**config.mk**
```make
export PLATFORM = asap7
export DESIGN_NAME = vi_tx_frame_scheduler
export DESIGN_NICKNAME = d
export VERILOG_FILES = /design/src/rtl/vi_tx_frame_scheduler_pkg.sv /design/src/rtl/vi_tx_frame_scheduler_sync_timer.sv /design/src/rtl/vi_tx_frame_scheduler.sv
export SDC_FILE = /design/constraint.sdc
export NUM_CORES = 1
export LEC_CHECK = 0
export BUFFER_PORTS_ARGS = -buffer_cell BUFx2_ASAP7_75t_R
export CORE_MARGIN = 0.75
export CORE_UTILIZATION = 51
export CORNER = BC
export DETAILED_ROUTE_END_ITERATION = 16
export GPL_ROUTABILITY_DRIVEN = 0
export GPL_TIMING_DRIVEN = 1
export PLACE_DENSITY = 0.74
export SLEW_MARGIN = 15
export SYNTH_ARGS = -nofsm -noshare
export SYNTH_HDL_FRONTEND = slang
export SYNTH_SLANG_ARGS = --single-unit
```
**constraint.sdc**
```tcl
# times in ps, capacitances in fF
create_clock -name i_clk -period 185 [get_ports i_clk]
set_clock_uncertainty 10 [all_clocks]
set_input_delay 46.25 -clock i_clk [delete_from_list [all_inputs] [get_ports i_clk]]
set_output_delay 46.25 -clock i_clk [all_outputs]
set_load 1 [all_outputs]
```
**src/rtl/vi_tx_frame_scheduler_pkg.sv**
```systemverilog
// vi_tx_frame_scheduler_pkg: shared FSM state encoding, default frame tags and frame length
// for the button/LED virtual interface (also used by the RX command decoder).
package vi_tx_frame_scheduler_pkg;
  typedef enum logic [2:0] {
    ST_IDLE,
    ST_SEND_TAG,
    ST_WAIT_TAG,
    ST_SEND_PAY,
    ST_WAIT_PAY
  } state_t;
  localparam logic [7:0] TAG_LED_DEF = 8'h4C;
  localparam logic [7:0] TAG_ACK_DEF = 8'h41;
  localparam int         FRAME_LEN   = 2;
endpackage

```
**src/rtl/vi_tx_frame_scheduler_sync_timer.sv**
```systemverilog
// vi_sync_timer: free-running wrap counter 0..CLKS-1, o_tick high during the terminal count.
// Ports: i_clk clock, i_rst_n async active-low reset, o_tick terminal-count strobe.
module vi_sync_timer #(
  parameter int CLKS = 1000
) (
  input  logic i_clk,
  input  logic i_rst_n,
  output logic o_tick
);
  localparam int W = $clog2(CLKS);
  logic [W-1:0] r_cnt;
  assign o_tick = r_cnt == W'(CLKS - 1);
  always_ff @(posedge i_clk or negedge i_rst_n)
    if (!i_rst_n) r_cnt <= '0;
    else          r_cnt <= o_tick ? '0 : r_cnt + W'(1);
endmodule

```
**src/rtl/vi_tx_frame_scheduler.sv**
```systemverilog
// vi_tx_frame_scheduler: shares one uart_tx between periodic LED sync and command-ack frames,
// each sent as [TAG][PAYLOAD] over the tx_dv/tx_done byte handshake.
// Ports: i_clk, i_rst_n (async active-low); i_leds live LED state; i_ack_req/i_ack_byte ack
// request; o_ack_busy ack in flight; o_tx_dv/o_tx_byte to uart_tx; i_tx_active/i_tx_done from
// uart_tx; o_frame_done pulse after a frame's payload completes.
// Optional: `SEND_ON_CHANGE_EN also requests an LED frame whenever leds differ from last sent.
module vi_tx_frame_scheduler
  import vi_tx_frame_scheduler_pkg::*;
#(
  parameter int         CLKS_PER_SYNC = 1000,
  parameter logic [7:0] TAG_LED       = TAG_LED_DEF,
  parameter logic [7:0] TAG_ACK       = TAG_ACK_DEF
) (
  input  logic       i_clk,
  input  logic       i_rst_n,
  input  logic [7:0] i_leds,
  input  logic       i_ack_req,
  input  logic [7:0] i_ack_byte,
  output logic       o_ack_busy,
  output logic       o_tx_dv,
  output logic [7:0] o_tx_byte,
  input  logic       i_tx_active,
  input  logic       i_tx_done,
  output logic       o_frame_done
);
  state_t     r_state, w_next;
  logic       r_sync_pend, r_ack_pend, r_is_ack, r_ack_busy, r_tx_dv, r_frame_done;
  logic [7:0] r_ack_reg, r_pay, r_tx_byte;
  logic       w_tick, w_start, w_start_ack, w_start_led, w_ack_acc, w_sync_set, w_pay_done;
`ifdef SEND_ON_CHANGE_EN
  logic [7:0] r_last_sent;
`endif
  vi_sync_timer #(.CLKS(CLKS_PER_SYNC)) u_timer (
    .i_clk  (i_clk),
    .i_rst_n(i_rst_n),
    .o_tick (w_tick)
  );
  always_comb begin
    w_start     = r_state == ST_IDLE && !i_tx_active && (r_ack_pend || r_sync_pend);
    w_start_ack = w_start && r_ack_pend;
    w_start_led = w_start && !r_ack_pend;
    w_ack_acc   = i_ack_req && !r_ack_busy;
    w_pay_done  = r_state == ST_WAIT_PAY && i_tx_done;
`ifdef SEND_ON_CHANGE_EN
    // An LED frame under construction (selection cycle included) already reports leds.
    w_sync_set  = w_tick || (i_leds != r_last_sent && !w_start_led &&
                             !(r_state != ST_IDLE && !r_is_ack));
`else
    w_sync_set  = w_tick;
`endif
    w_next = r_state;
    case (r_state)
      ST_IDLE:     w_next = w_start ? ST_SEND_TAG : ST_IDLE;
      ST_SEND_TAG: w_next = ST_WAIT_TAG;
      ST_WAIT_TAG: w_next = i_tx_done ? ST_SEND_PAY : ST_WAIT_TAG;
      ST_SEND_PAY: w_next = ST_WAIT_PAY;
      ST_WAIT_PAY: w_next = i_tx_done ? ST_IDLE : ST_WAIT_PAY;
      default:     w_next = ST_IDLE;
    endcase
  end
  always_ff @(posedge i_clk or negedge i_rst_n)
    if (!i_rst_n) begin
      r_state      <= ST_IDLE;
      r_sync_pend  <= 1'b0;
      r_ack_pend   <= 1'b0;
      r_is_ack     <= 1'b0;
      r_ack_busy   <= 1'b0;
      r_tx_dv      <= 1'b0;
      r_frame_done <= 1'b0;
      r_ack_reg    <= '0;
      r_pay        <= '0;
      r_tx_byte    <= '0;
    end else begin
      r_state      <= w_next;
      // A terminal count coinciding with an LED frame start keeps the request pending.
      r_sync_pend  <= w_sync_set || (r_sync_pend && !w_start_led);
      r_ack_pend   <= w_ack_acc || (r_ack_pend && !w_start_ack);
      r_ack_busy   <= w_ack_acc || (r_ack_busy && !(w_pay_done && r_is_ack));
      r_tx_dv      <= r_state == ST_SEND_TAG || r_state == ST_SEND_PAY;
      r_frame_done <= w_pay_done;
      if (w_ack_acc) r_ack_reg <= i_ack_byte;
      if (w_start) begin
        r_is_ack <= r_ack_pend;
        r_pay    <= r_ack_pend ? r_ack_reg : i_leds;
      end
      if (r_state == ST_SEND_TAG)      r_tx_byte <= r_is_ack ? TAG_ACK : TAG_LED;
      else if (r_state == ST_SEND_PAY) r_tx_byte <= r_pay;
    end
`ifdef SEND_ON_CHANGE_EN
  always_ff @(posedge i_clk or negedge i_rst_n)
    if (!i_rst_n)         r_last_sent <= '0;
    else if (w_start_led) r_last_sent <= i_leds;
`endif
  assign o_ack_busy   = r_ack_busy;
  assign o_tx_dv      = r_tx_dv;
  assign o_tx_byte    = r_tx_byte;
  assign o_frame_done = r_frame_done;
endmodule
```
==> impl_metrics.env, run 1 <==
export IMPL_status="complete, no violations"
export IMPL_cts_root_buf="BUFx2"
export IMPL_routed_wl_um=404
export IMPL_grt_max_degree=44
export IMPL_layout_setup_ws_ps=8.76
export IMPL_grt_pass1_wl_um=715
export IMPL_dp_slack_ps=10.4
export IMPL_top_register="u_timer.r_cnt"
export IMPL_ys_ff_latch=43
export IMPL_drt_pass1_iter_count=2
export IMPL_drc=0
export IMPL_ys_seq_area_share_pct=56.1
export IMPL_worstSetupStartpointType="flip-flop"
export IMPL_clk_latency_ps=39
export IMPL_io_buffers=31
export IMPL_ios=32
export IMPL_setup_viol=0
export IMPL_required_ps=213
export IMPL_drive_above_1_share_pct=29.9
export IMPL_synth_area_um2=29.0
export IMPL_clock_sinks=43
export IMPL_post_route_util_pct=66.0
export IMPL_start_util_pct=53.1
export IMPL_drtIter0Drc=35
export IMPL_critical_path_class="flip-flop to flip-flop"
export IMPL_htree_levels=2
export IMPL_max_slew_margin_pct=78.2
export IMPL_grt_use_total_pct=7.05
export IMPL_place_area_um2=35.3
export IMPL_rows=27
export IMPL_diodes=0
export IMPL_finalNonFillerCells=328
export IMPL_drv_slew=0
export IMPL_p_total_mw=1.23
export IMPL_vias=1810
export IMPL_chipWidth_um=9.05
export IMPL_p_per_area_nw_per_um2=34100
export IMPL_cts_tree="built"
export IMPL_leakagePower_nw=17.0
export IMPL_irDropWorstVdd_v=0.00791
export IMPL_via_per_inst=5.52
export IMPL_first_global_vias=1761
export IMPL_max_cap_violations=0
export IMPL_r2r_start="u_timer.r_cnt[7]$_DFF_PN0_"
export IMPL_cts_buffers=5
export IMPL_die_y_um=9.05
export IMPL_overflow=0
export IMPL_syn_to_final_growth_pct=24.3
export IMPL_clk_pin_slew_ps=26
export IMPL_hold_viol=0
export IMPL_fin_setup_tns_ps=0
export IMPL_final_antenna_net_count=0
export IMPL_period_share_pct=95.3
export IMPL_die_area_um2=81.8
export IMPL_rsz0062_at_grt="no"
export IMPL_cp_end_kind="flip-flop"
export IMPL_critPathArrivalTime_ps=205
export IMPL_fmax_ghz=5.67
export IMPL_synth_cells=188
export IMPL_hp_class="primary input to asynchronous set/reset pin"
export IMPL_synth_cell_type_count=25
export IMPL_post_cts_setup_buffer_count=0
export IMPL_cts_buffer_depth=2
export IMPL_avgSynthCellArea_um2=0.154
export IMPL_largest_register_ffs=10
export IMPL_max_slew_worst_pin_slew_ps=69.7
export IMPL_hold_buffers=0
export IMPL_hpwlAfterDp_um=311
export IMPL_fin_area_um2=36.1
export IMPL_coreArea_um2=54.7
export IMPL_cp_max_fo=6
export IMPL_cts_resized=0
export IMPL_whs_ps=5.19
export IMPL_wl_per_cell_um=1.23
export IMPL_yosysWarnings=1
export IMPL_critical_path_startpoint="u_timer.r_cnt[7]$_DFF_PN0_"
export IMPL_layout_min_cycle_time_ps=176
export IMPL_fin_nets=294
export IMPL_place_inst=320
layout make-up:
type / instances / area [µm²]
Fill cell: 315 / 18.6
Sequential cell: 43 / 16.3
Multi-Input combinational cell: 113 / 11.0
Timing Repair Buffer: 44 / 3.51
Tie cell: 43 / 1.88
Tap cell: 54 / 1.57
Inverter: 23 / 1.02
Clock buffer: 8 / 0.787
synthesized netlist by cell type, drive strengths merged:
library cell	instances	share of area, %
AND2	4	1.2
AND3	6	1.8
AND4	3	1.1
AO21	14	4.2
AO22	1	0.45
AOI21	1	0.40
AOI211	2	1.2
BUF	8	2.3
DFFASRHQN	43	56
INV	23	3.5
NAND2	27	8.1
NOR2	9	2.7
OA21	18	6.3
OA211	2	0.80
OAI21	6	2.4
OR3	10	3.1
OR4	5	1.8
OR5	3	1.2
TIEHI	1	0.15
XOR2	2	1.1
kinds of logic after synthesis:
family	synth area share, %
flops	56.1
simple gates	21.0
buf+inv	5.77
xor+xnor	1.10
other cells	0.151
compound gates	15.8
worst max-delay path, stage by stage (launching register included):
cell,delay [ps]
DFFASRHQNx1,48
OR3x2,28
OR4x1,29
OR3x2,31
OA211x2,29
final timing paths:
| kind | cells after the start | slack (ps) | end |
|---|---|---|---|
| max in group asynchronous | 2 | 135 | r_is_ack$_DFFE_PN0P_ |
| max | 4 | 9 | u_timer.r_cnt[7]$_DFF_PN0_ |
| min | 2 | 5 | r_ack_reg[6]$_DFFE_PN0P_ |
| min in group i_clk | 2 | 7 | o_frame_done$_DFF_PN0_ |
| max reg2reg | 4 | 9 | u_timer.r_cnt[7]$_DFF_PN0_ |
| min reg2reg | 1 | 28 | o_tx_byte[5]$_DFFE_PN0P_ |
placed cells by master (no fill, tap or decap):
cell type     n
OR5x1         3
AND2x2        4
BUFx3        11
AOI21x1       1
INVx1        22
OA211x2       2
OAI21x1       6
BUFx2        37
AO21x1       14
XOR2x2        2
AOI211x1      2
OR3x2         2
OR3x1         8
DFFASRHQNx1  43
BUFx8         2
OA21x2       18
NOR2x1        9
OR4x2         1
AND3x1        6
OR4x1         4
BUFx6f        2
AND4x1        3
AO22x1        1
INVx2         1
TIEHIx1      43
NAND2x1      27
routing by layer:
layer	wire length [µm]	GRT usage [%]	part of all wire (%)
M2	164	16.1	41
M6	0	0	0
M5	17	2.90	4.2
M4	31	2.40	7.7
M7	0	0	0
M3	191	13.5	47
report_power, final:
group	leakage [nW]	internal [mW]	total, mW	switching, mW
clock network	0.565	0.0920	0.199	0.107
logic	11.4	0.253	0.480	0.227
registers	4.98	0.474	0.552	0.0780
Power figures use the tool's default switching activity.
==> run 2, diff against run 1 <==
--- a/config.mk
+++ b/config.mk
@@ -5,11 +5,10 @@
 export SDC_FILE = /design/constraint.sdc
 export NUM_CORES = 1
 export LEC_CHECK = 0
-export BUFFER_PORTS_ARGS = -buffer_cell BUFx2_ASAP7_75t_R
-export CORE_MARGIN = 0.75
-export CORE_UTILIZATION = 51
+export CORE_UTILIZATION = 55
 export CORNER = BC
 export DETAILED_ROUTE_END_ITERATION = 16
+export DONT_BUFFER_PORTS = 1
 export GPL_ROUTABILITY_DRIVEN = 0
 export GPL_TIMING_DRIVEN = 1
 export PLACE_DENSITY = 0.74
==> run 2 against run 1 <==
  * Die area is 4.9% higher
  * Via count decreased by 1.4%
  * Highest routed layer unchanged
  * Largest cell class unchanged
  * Final cell count is 6.7% lower
  * Cell area fell by 4.4%
  * Clock-buffer cell count unchanged
  * Sequential power hardly changed
  * Utilization increased by 2.0 points
  * Wire length up 12%
  * Critical endpoint unchanged
  * Maximum frequency is 1.5% lower
  * Worst hold slack lost 0.52 ps
  * Register-to-register slack worse by 3 ps
  * Critical path type unchanged
  * Sequential share of layout area increased by 2.1 points
==> impl_metrics.env, run 2 (synthesized netlist as in run 1, its figures left out) <==
export IMPL_status="complete, no violations"
export IMPL_cp_num_buf_inv=0
export IMPL_required_ps=213
export IMPL_crit_top_cell="OR3x2"
export IMPL_finalNonFillerCells=306
export IMPL_power_switching_uw=408
export IMPL_clock_sinks=43
export IMPL_die_area_um2=85.9
export IMPL_drv_slew=0
export IMPL_place_inst=286
export IMPL_period_share_pct=96.7
export IMPL_io_buffers=0
export IMPL_cts_buffer_depth=2
export IMPL_cp_end_kind="flip-flop"
export IMPL_overflow=0
export IMPL_layout_min_cycle_time_ps=179
export IMPL_fin_setup_tns_ps=0
export IMPL_critPathArrivalTime_ps=207
export IMPL_max_cap_violations=0
export IMPL_crit_chain="OR3x2 > OR4x1 > OR3x2 > OA211x2"
export IMPL_fmax_ghz=5.59
export IMPL_worstSetupStartpointType="flip-flop"
export IMPL_drt_pass1_iter_count=4
export IMPL_routed_wl_m4_um=48
export IMPL_syn_to_final_growth_pct=18.8
export IMPL_routed_wl_um=452
export IMPL_clk_pin_slew_ps=27
export IMPL_wl_m2_um=162
export IMPL_grt_use_total_pct=6.84
export IMPL_p_per_area_nw_per_um2=34700
export IMPL_chipWidth_um=9.27
export IMPL_critPathSlowestCell="DFFASRHQNx1"
export IMPL_max_slew_worst_pin_slew_ps=132
export IMPL_clk_latency_ps=39
export IMPL_htree_levels=2
export IMPL_wl_m3_um=219
export IMPL_drtIter0Drc=17
export IMPL_largest_register_ffs=10
export IMPL_final_antenna_net_count=0
export IMPL_power_share_clock_pct=16.7
export IMPL_top_register="u_timer.r_cnt"
export IMPL_whs_ps=4.67
export IMPL_first_global_vias=1708
export IMPL_cts_tree="built"
export IMPL_seqPwrFrac_pct=46.2
export IMPL_nFillCells=290
export IMPL_p_int_uw=789
export IMPL_hpwlAfterDp_um=334
export IMPL_setup_viol=0
export IMPL_drive_above_1_share_pct=24.4
export IMPL_critical_path_class="flip-flop to flip-flop"
export IMPL_wl_per_cell_um=1.48
export IMPL_critPathMaxStageDelay_ps=49
export IMPL_diodes=0
export IMPL_critPathTopFamily="simple AND/OR/NAND/NOR gates"
export IMPL_coreArea_um2=50.8
export IMPL_ios=32
export IMPL_max_slew_margin_pct=58.7
export IMPL_vias=1784
export IMPL_cts_buffers=5
export IMPL_start_util_pct=57.2
export IMPL_grt_max_degree=44
export IMPL_die_y_um=9.27
export IMPL_p_total_mw=1.20
export IMPL_comb_power_share_pct=37.1
export IMPL_hp_class="primary input to flip-flop"
export IMPL_rsz0062_at_grt="no"
export IMPL_fin_nets=274
export IMPL_cts_root_buf="BUFx2"
export IMPL_cp_max_fo=6
export IMPL_via_per_inst=5.83
export IMPL_hold_viol=0
export IMPL_rows=26
export IMPL_drc=0
export IMPL_grt_pass1_wl_um=764
export IMPL_switching_share_pct=34.1
export IMPL_irDropWorstVdd_v=0.00655
export IMPL_most_common_layout_cells="DFFASRHQNx1 (43), TIEHIx1 (43), NAND2x1 (27)"
export IMPL_leakagePower_nw=15.9
run 2: cell count changes in the layout (fill, tap and decap cells not counted), sizes merged:
cell	before	now
BUF	52	32
run 2: per-layer routing:
metal / track usage, % / part of all wire, % / vias up
M1: - / - / 708
M3: 12.6 / 48 / 83
M7: 0 / 0 / -
M5: 2.96 / 4.9 / 0
M6: 0 / 0 / 0
M4: 3.54 / 11 / 24
M2: 14.8 / 36 / 969
run 2: what timing repair did:
item	4_1_cts	5_1_grt
hold endpoints to repair	54	1
setup buffers	0	0
gates resized for setup	0	0
hold buffers	11	1
run 2: worst register-to-register path, delay by kind of cell, from the launching register on:
family	cells	stage delay, ps
flip-flops	1	49
AO/OA/AOI/OAI	1	29
AND/OR/NAND/NOR	3	90
run 2: area by class of cell:
cell class / count / area, µm² / area share, %
repair buffers: 24 / 1.98 / 5.75
clock buffers: 8 / 0.787 / 2.28
well taps: 52 / 1.52 / 4.39
flip-flops and latches: 43 / 16.3 / 47.2
tie cells: 43 / 1.88 / 5.45
multi-input cells: 113 / 11.0 / 31.9
inverters: 23 / 1.02 / 2.96
run 2: path summary, 6_finish.rpt:
check / from / endpoint / slack (ps) / cells past startpoint
hold reg to reg: o_tx_byte[7]$_DFFE_PN0P_ / o_tx_byte[7]$_DFFE_PN0P_ / 29 / 1
setup reg to reg: u_timer.r_cnt[7]$_DFF_PN0_ / u_timer.r_cnt[7]$_DFF_PN0_ / 6 / 4
max in group asynchronous: i_rst_n / o_tx_byte[7]$_DFFE_PN0P_ / 120 / 1
min in group asynchronous: i_rst_n / r_pay[2]$_DFFE_PN0P_ / 20 / 1
hold / removal: i_tx_done / o_frame_done$_DFF_PN0_ / 5 / 2
setup / recovery: u_timer.r_cnt[7]$_DFF_PN0_ / u_timer.r_cnt[7]$_DFF_PN0_ / 6 / 4
run 2: power by group through the flow:
stage	logic, mW	registers (mW)	clock network, mW
detailed placement	0.433	0.563	0
global placement	0.427	0.562	0
CTS	0.446	0.553	0.202
floorplan	0.394	0.557	0
global route	0.470	0.560	0.208
finish	0.444	0.553	0.199
run 2: metrics by stage:
step	setup WS [ps]	instance area, µm²	utilization, %
after floorplan	1.64	30.9	-
after global placement	12.8	32.8	64.7
after detailed placement	8.48	32.8	64.7
after CTS	6.97	34.4	67.8
after global routing	4.90	34.5	67.9
final	6.05	34.5	67.9
==> run 3, diff against run 2 <==
--- a/config.mk
+++ b/config.mk
@@ -5,13 +5,13 @@
 export SDC_FILE = /design/constraint.sdc
 export NUM_CORES = 1
 export LEC_CHECK = 0
-export CORE_UTILIZATION = 55
+export BUFFER_PORTS_ARGS = -buffer_cell BUFx2_ASAP7_75t_R
+export CORE_UTILIZATION = 51
 export CORNER = BC
 export DETAILED_ROUTE_END_ITERATION = 16
-export DONT_BUFFER_PORTS = 1
 export GPL_ROUTABILITY_DRIVEN = 0
 export GPL_TIMING_DRIVEN = 1
-export PLACE_DENSITY = 0.74
+export PLACE_DENSITY = 0.76
 export SLEW_MARGIN = 15
 export SYNTH_ARGS = -nofsm -noshare
 export SYNTH_HDL_FRONTEND = slang
==> run 3 against run 2 <==
  * Die area grew 6.1%
  * Via count grew 4.7%
  * Combinational power grew 8.8%
  * Global-route usage down 0.38 points
  * Clock-buffer cell count unchanged
  * Sequential share of layout area fell by 2.4 points
  * Clock power about the same
  * Sequential power about the same
  * Setup slack better by 1.3 ps
  * Highest routed layer unchanged
==> impl_metrics.env, run 3 (synthesized netlist as in run 1, its figures left out) <==
export IMPL_status="complete, no violations"
export IMPL_syn_to_final_growth_pct=25.1
export IMPL_drv_slew=0
export IMPL_fmax_ghz=5.63
export IMPL_drt_pass1_iter_count=2
export IMPL_rsz0062_at_grt="no"
export IMPL_drive_above_1_share_pct=30.4
export IMPL_most_common_layout_cells="DFFASRHQNx1 (43), TIEHIx1 (43), BUFx2 (38)"
export IMPL_cts_tree="built"
export IMPL_overflow=0
export IMPL_htree_levels=2
export IMPL_diodes=0
export IMPL_chipWidth_um=9.55
export IMPL_final_antenna_net_count=0
export IMPL_routed_wl_um=426
export IMPL_grt_max_degree=44
export IMPL_rows=27
export IMPL_setup_viol=0
export IMPL_period_share_pct=96.0
export IMPL_clk_latency_ps=39
export IMPL_start_util_pct=53.1
export IMPL_leakagePower_nw=17.3
export IMPL_p_per_area_nw_per_um2=34000
export IMPL_irDropWorstVdd_v=0.00673
export IMPL_max_slew_worst_pin_slew_ps=80.5
export IMPL_post_cts_setup_buffer_count=0
export IMPL_critPathArrivalTime_ps=206
export IMPL_cp_max_fo=6
export IMPL_drtIter0Drc=40
export IMPL_nFillCells=303
export IMPL_fin_setup_tns_ps=0
export IMPL_cts_root_buf="BUFx2"
export IMPL_fin_area_um2=36.3
export IMPL_hpwlAfterDp_um=326
export IMPL_hold_viol=0
export IMPL_drc=0
export IMPL_required_ps=213
export IMPL_p_total_mw=1.23
export IMPL_cts_buffers=5
export IMPL_die_area_um2=91.1
export IMPL_coreArea_um2=54.7
export IMPL_ios=32
export IMPL_dp_slack_ps=10.1
export IMPL_top_register="u_timer.r_cnt"
export IMPL_max_slew_margin_pct=74.9
export IMPL_place_area_um2=35.5
export IMPL_grt_pass1_wl_um=748
export IMPL_layout_min_cycle_time_ps=178
export IMPL_die_y_um=9.55
export IMPL_cts_buffer_depth=2
export IMPL_clock_sinks=43
export IMPL_layout_setup_ws_ps=7.38
export IMPL_io_buffers=31
export IMPL_vias=1867
export IMPL_critical_path_class="flip-flop to flip-flop"
export IMPL_largest_register_ffs=10
export IMPL_cp_end_kind="flip-flop"
export IMPL_first_global_vias=1732
export IMPL_via_per_inst=5.66
export IMPL_clk_pin_slew_ps=27
export IMPL_hp_class="primary input to flip-flop"
export IMPL_worstSetupStartpointType="flip-flop"
export IMPL_max_cap_violations=0
export IMPL_fin_nets=296
export IMPL_wl_per_cell_um=1.29
export IMPL_grt_use_total_pct=6.47
[run 3: changes by cell type in the layout (fill, tap and decap cells not counted), sizes merged]
| cell | before | now |
|---|---|---|
| BUF | 32 | 54 |
[run 3: layer usage]
metal	up-vias	part of all wire, %	GRT usage [%]	routed length (µm)
M7	-	0	0	0
M1	752	-	-	-
M6	0	0	0	0
M5	0	4.9	2.93	21
M3	90	47	12.2	201
M4	20	8.5	2.30	36
M2	1005	39	14.5	166
[run 3: critical path: stages, from the launching register on]
cell         delay [ps]
DFFASRHQNx1          49
OR3x2                28
OR4x1                29
OR3x2                32
OA211x2              29
[run 3: worst paths after layout]
| kind | startpoint | end | slack [ps] | cells after the start |
|---|---|---|---|---|
| worst max-delay path | u_timer.r_cnt[7]$_DFF_PN0_ | u_timer.r_cnt[7]$_DFF_PN0_ | 7 | 4 |
| worst min register to register | o_tx_byte[7]$_DFFE_PN0P_ | o_tx_byte[7]$_DFFE_PN0P_ | 28 | 1 |
| worst min-delay path | i_tx_done | o_frame_done$_DFF_PN0_ | 8 | 2 |
| min in group asynchronous | i_rst_n | r_ack_reg[6]$_DFFE_PN0P_ | 12 | 3 |
| max in group asynchronous | i_rst_n | o_tx_byte[3]$_DFFE_PN0P_ | 122 | 3 |
| worst max register to register | u_timer.r_cnt[7]$_DFF_PN0_ | u_timer.r_cnt[7]$_DFF_PN0_ | 7 | 4 |
[run 3: what timing repair did]
action | 4_1_cts | 5_1_grt
hold buffers | 0 | 1
hold endpoints to repair | 0 | 1
resized for setup | 0 | 0
[run 3: per-stage QoR]
| stage | hold slack [ps] | utilization, % | instances |
|---|---|---|---|
| final | 7.90 | 66.4 | 330 |
| after floorplan | 19.3 | - | 230 |
| after global routing | 5.08 | 66.4 | 330 |
| after detailed placement | 28.2 | 64.8 | 321 |
| after global placement | 28.0 | 64.8 | 321 |
| after CTS | 7.19 | 66.2 | 329 |
[run 3: power breakdown]
group          switching [mW]  internal, mW
Combinational           0.229         0.254
Clock                   0.107        0.0920
Sequential             0.0787         0.474
Total                   0.415         0.820
[run 3: final cells by class]
| class | instances | area [µm²] | area share (%) |
|---|---|---|---|
| repair buffers | 46 | 3.73 | 10.3 |
| flip-flops and latches | 43 | 16.3 | 44.9 |
| inverters | 23 | 1.02 | 2.81 |
| tie cells | 43 | 1.88 | 5.18 |
| multi-input cells | 113 | 11.0 | 30.3 |
| clock buffers | 8 | 0.787 | 2.17 |
| well taps | 54 | 1.57 | 4.34 |
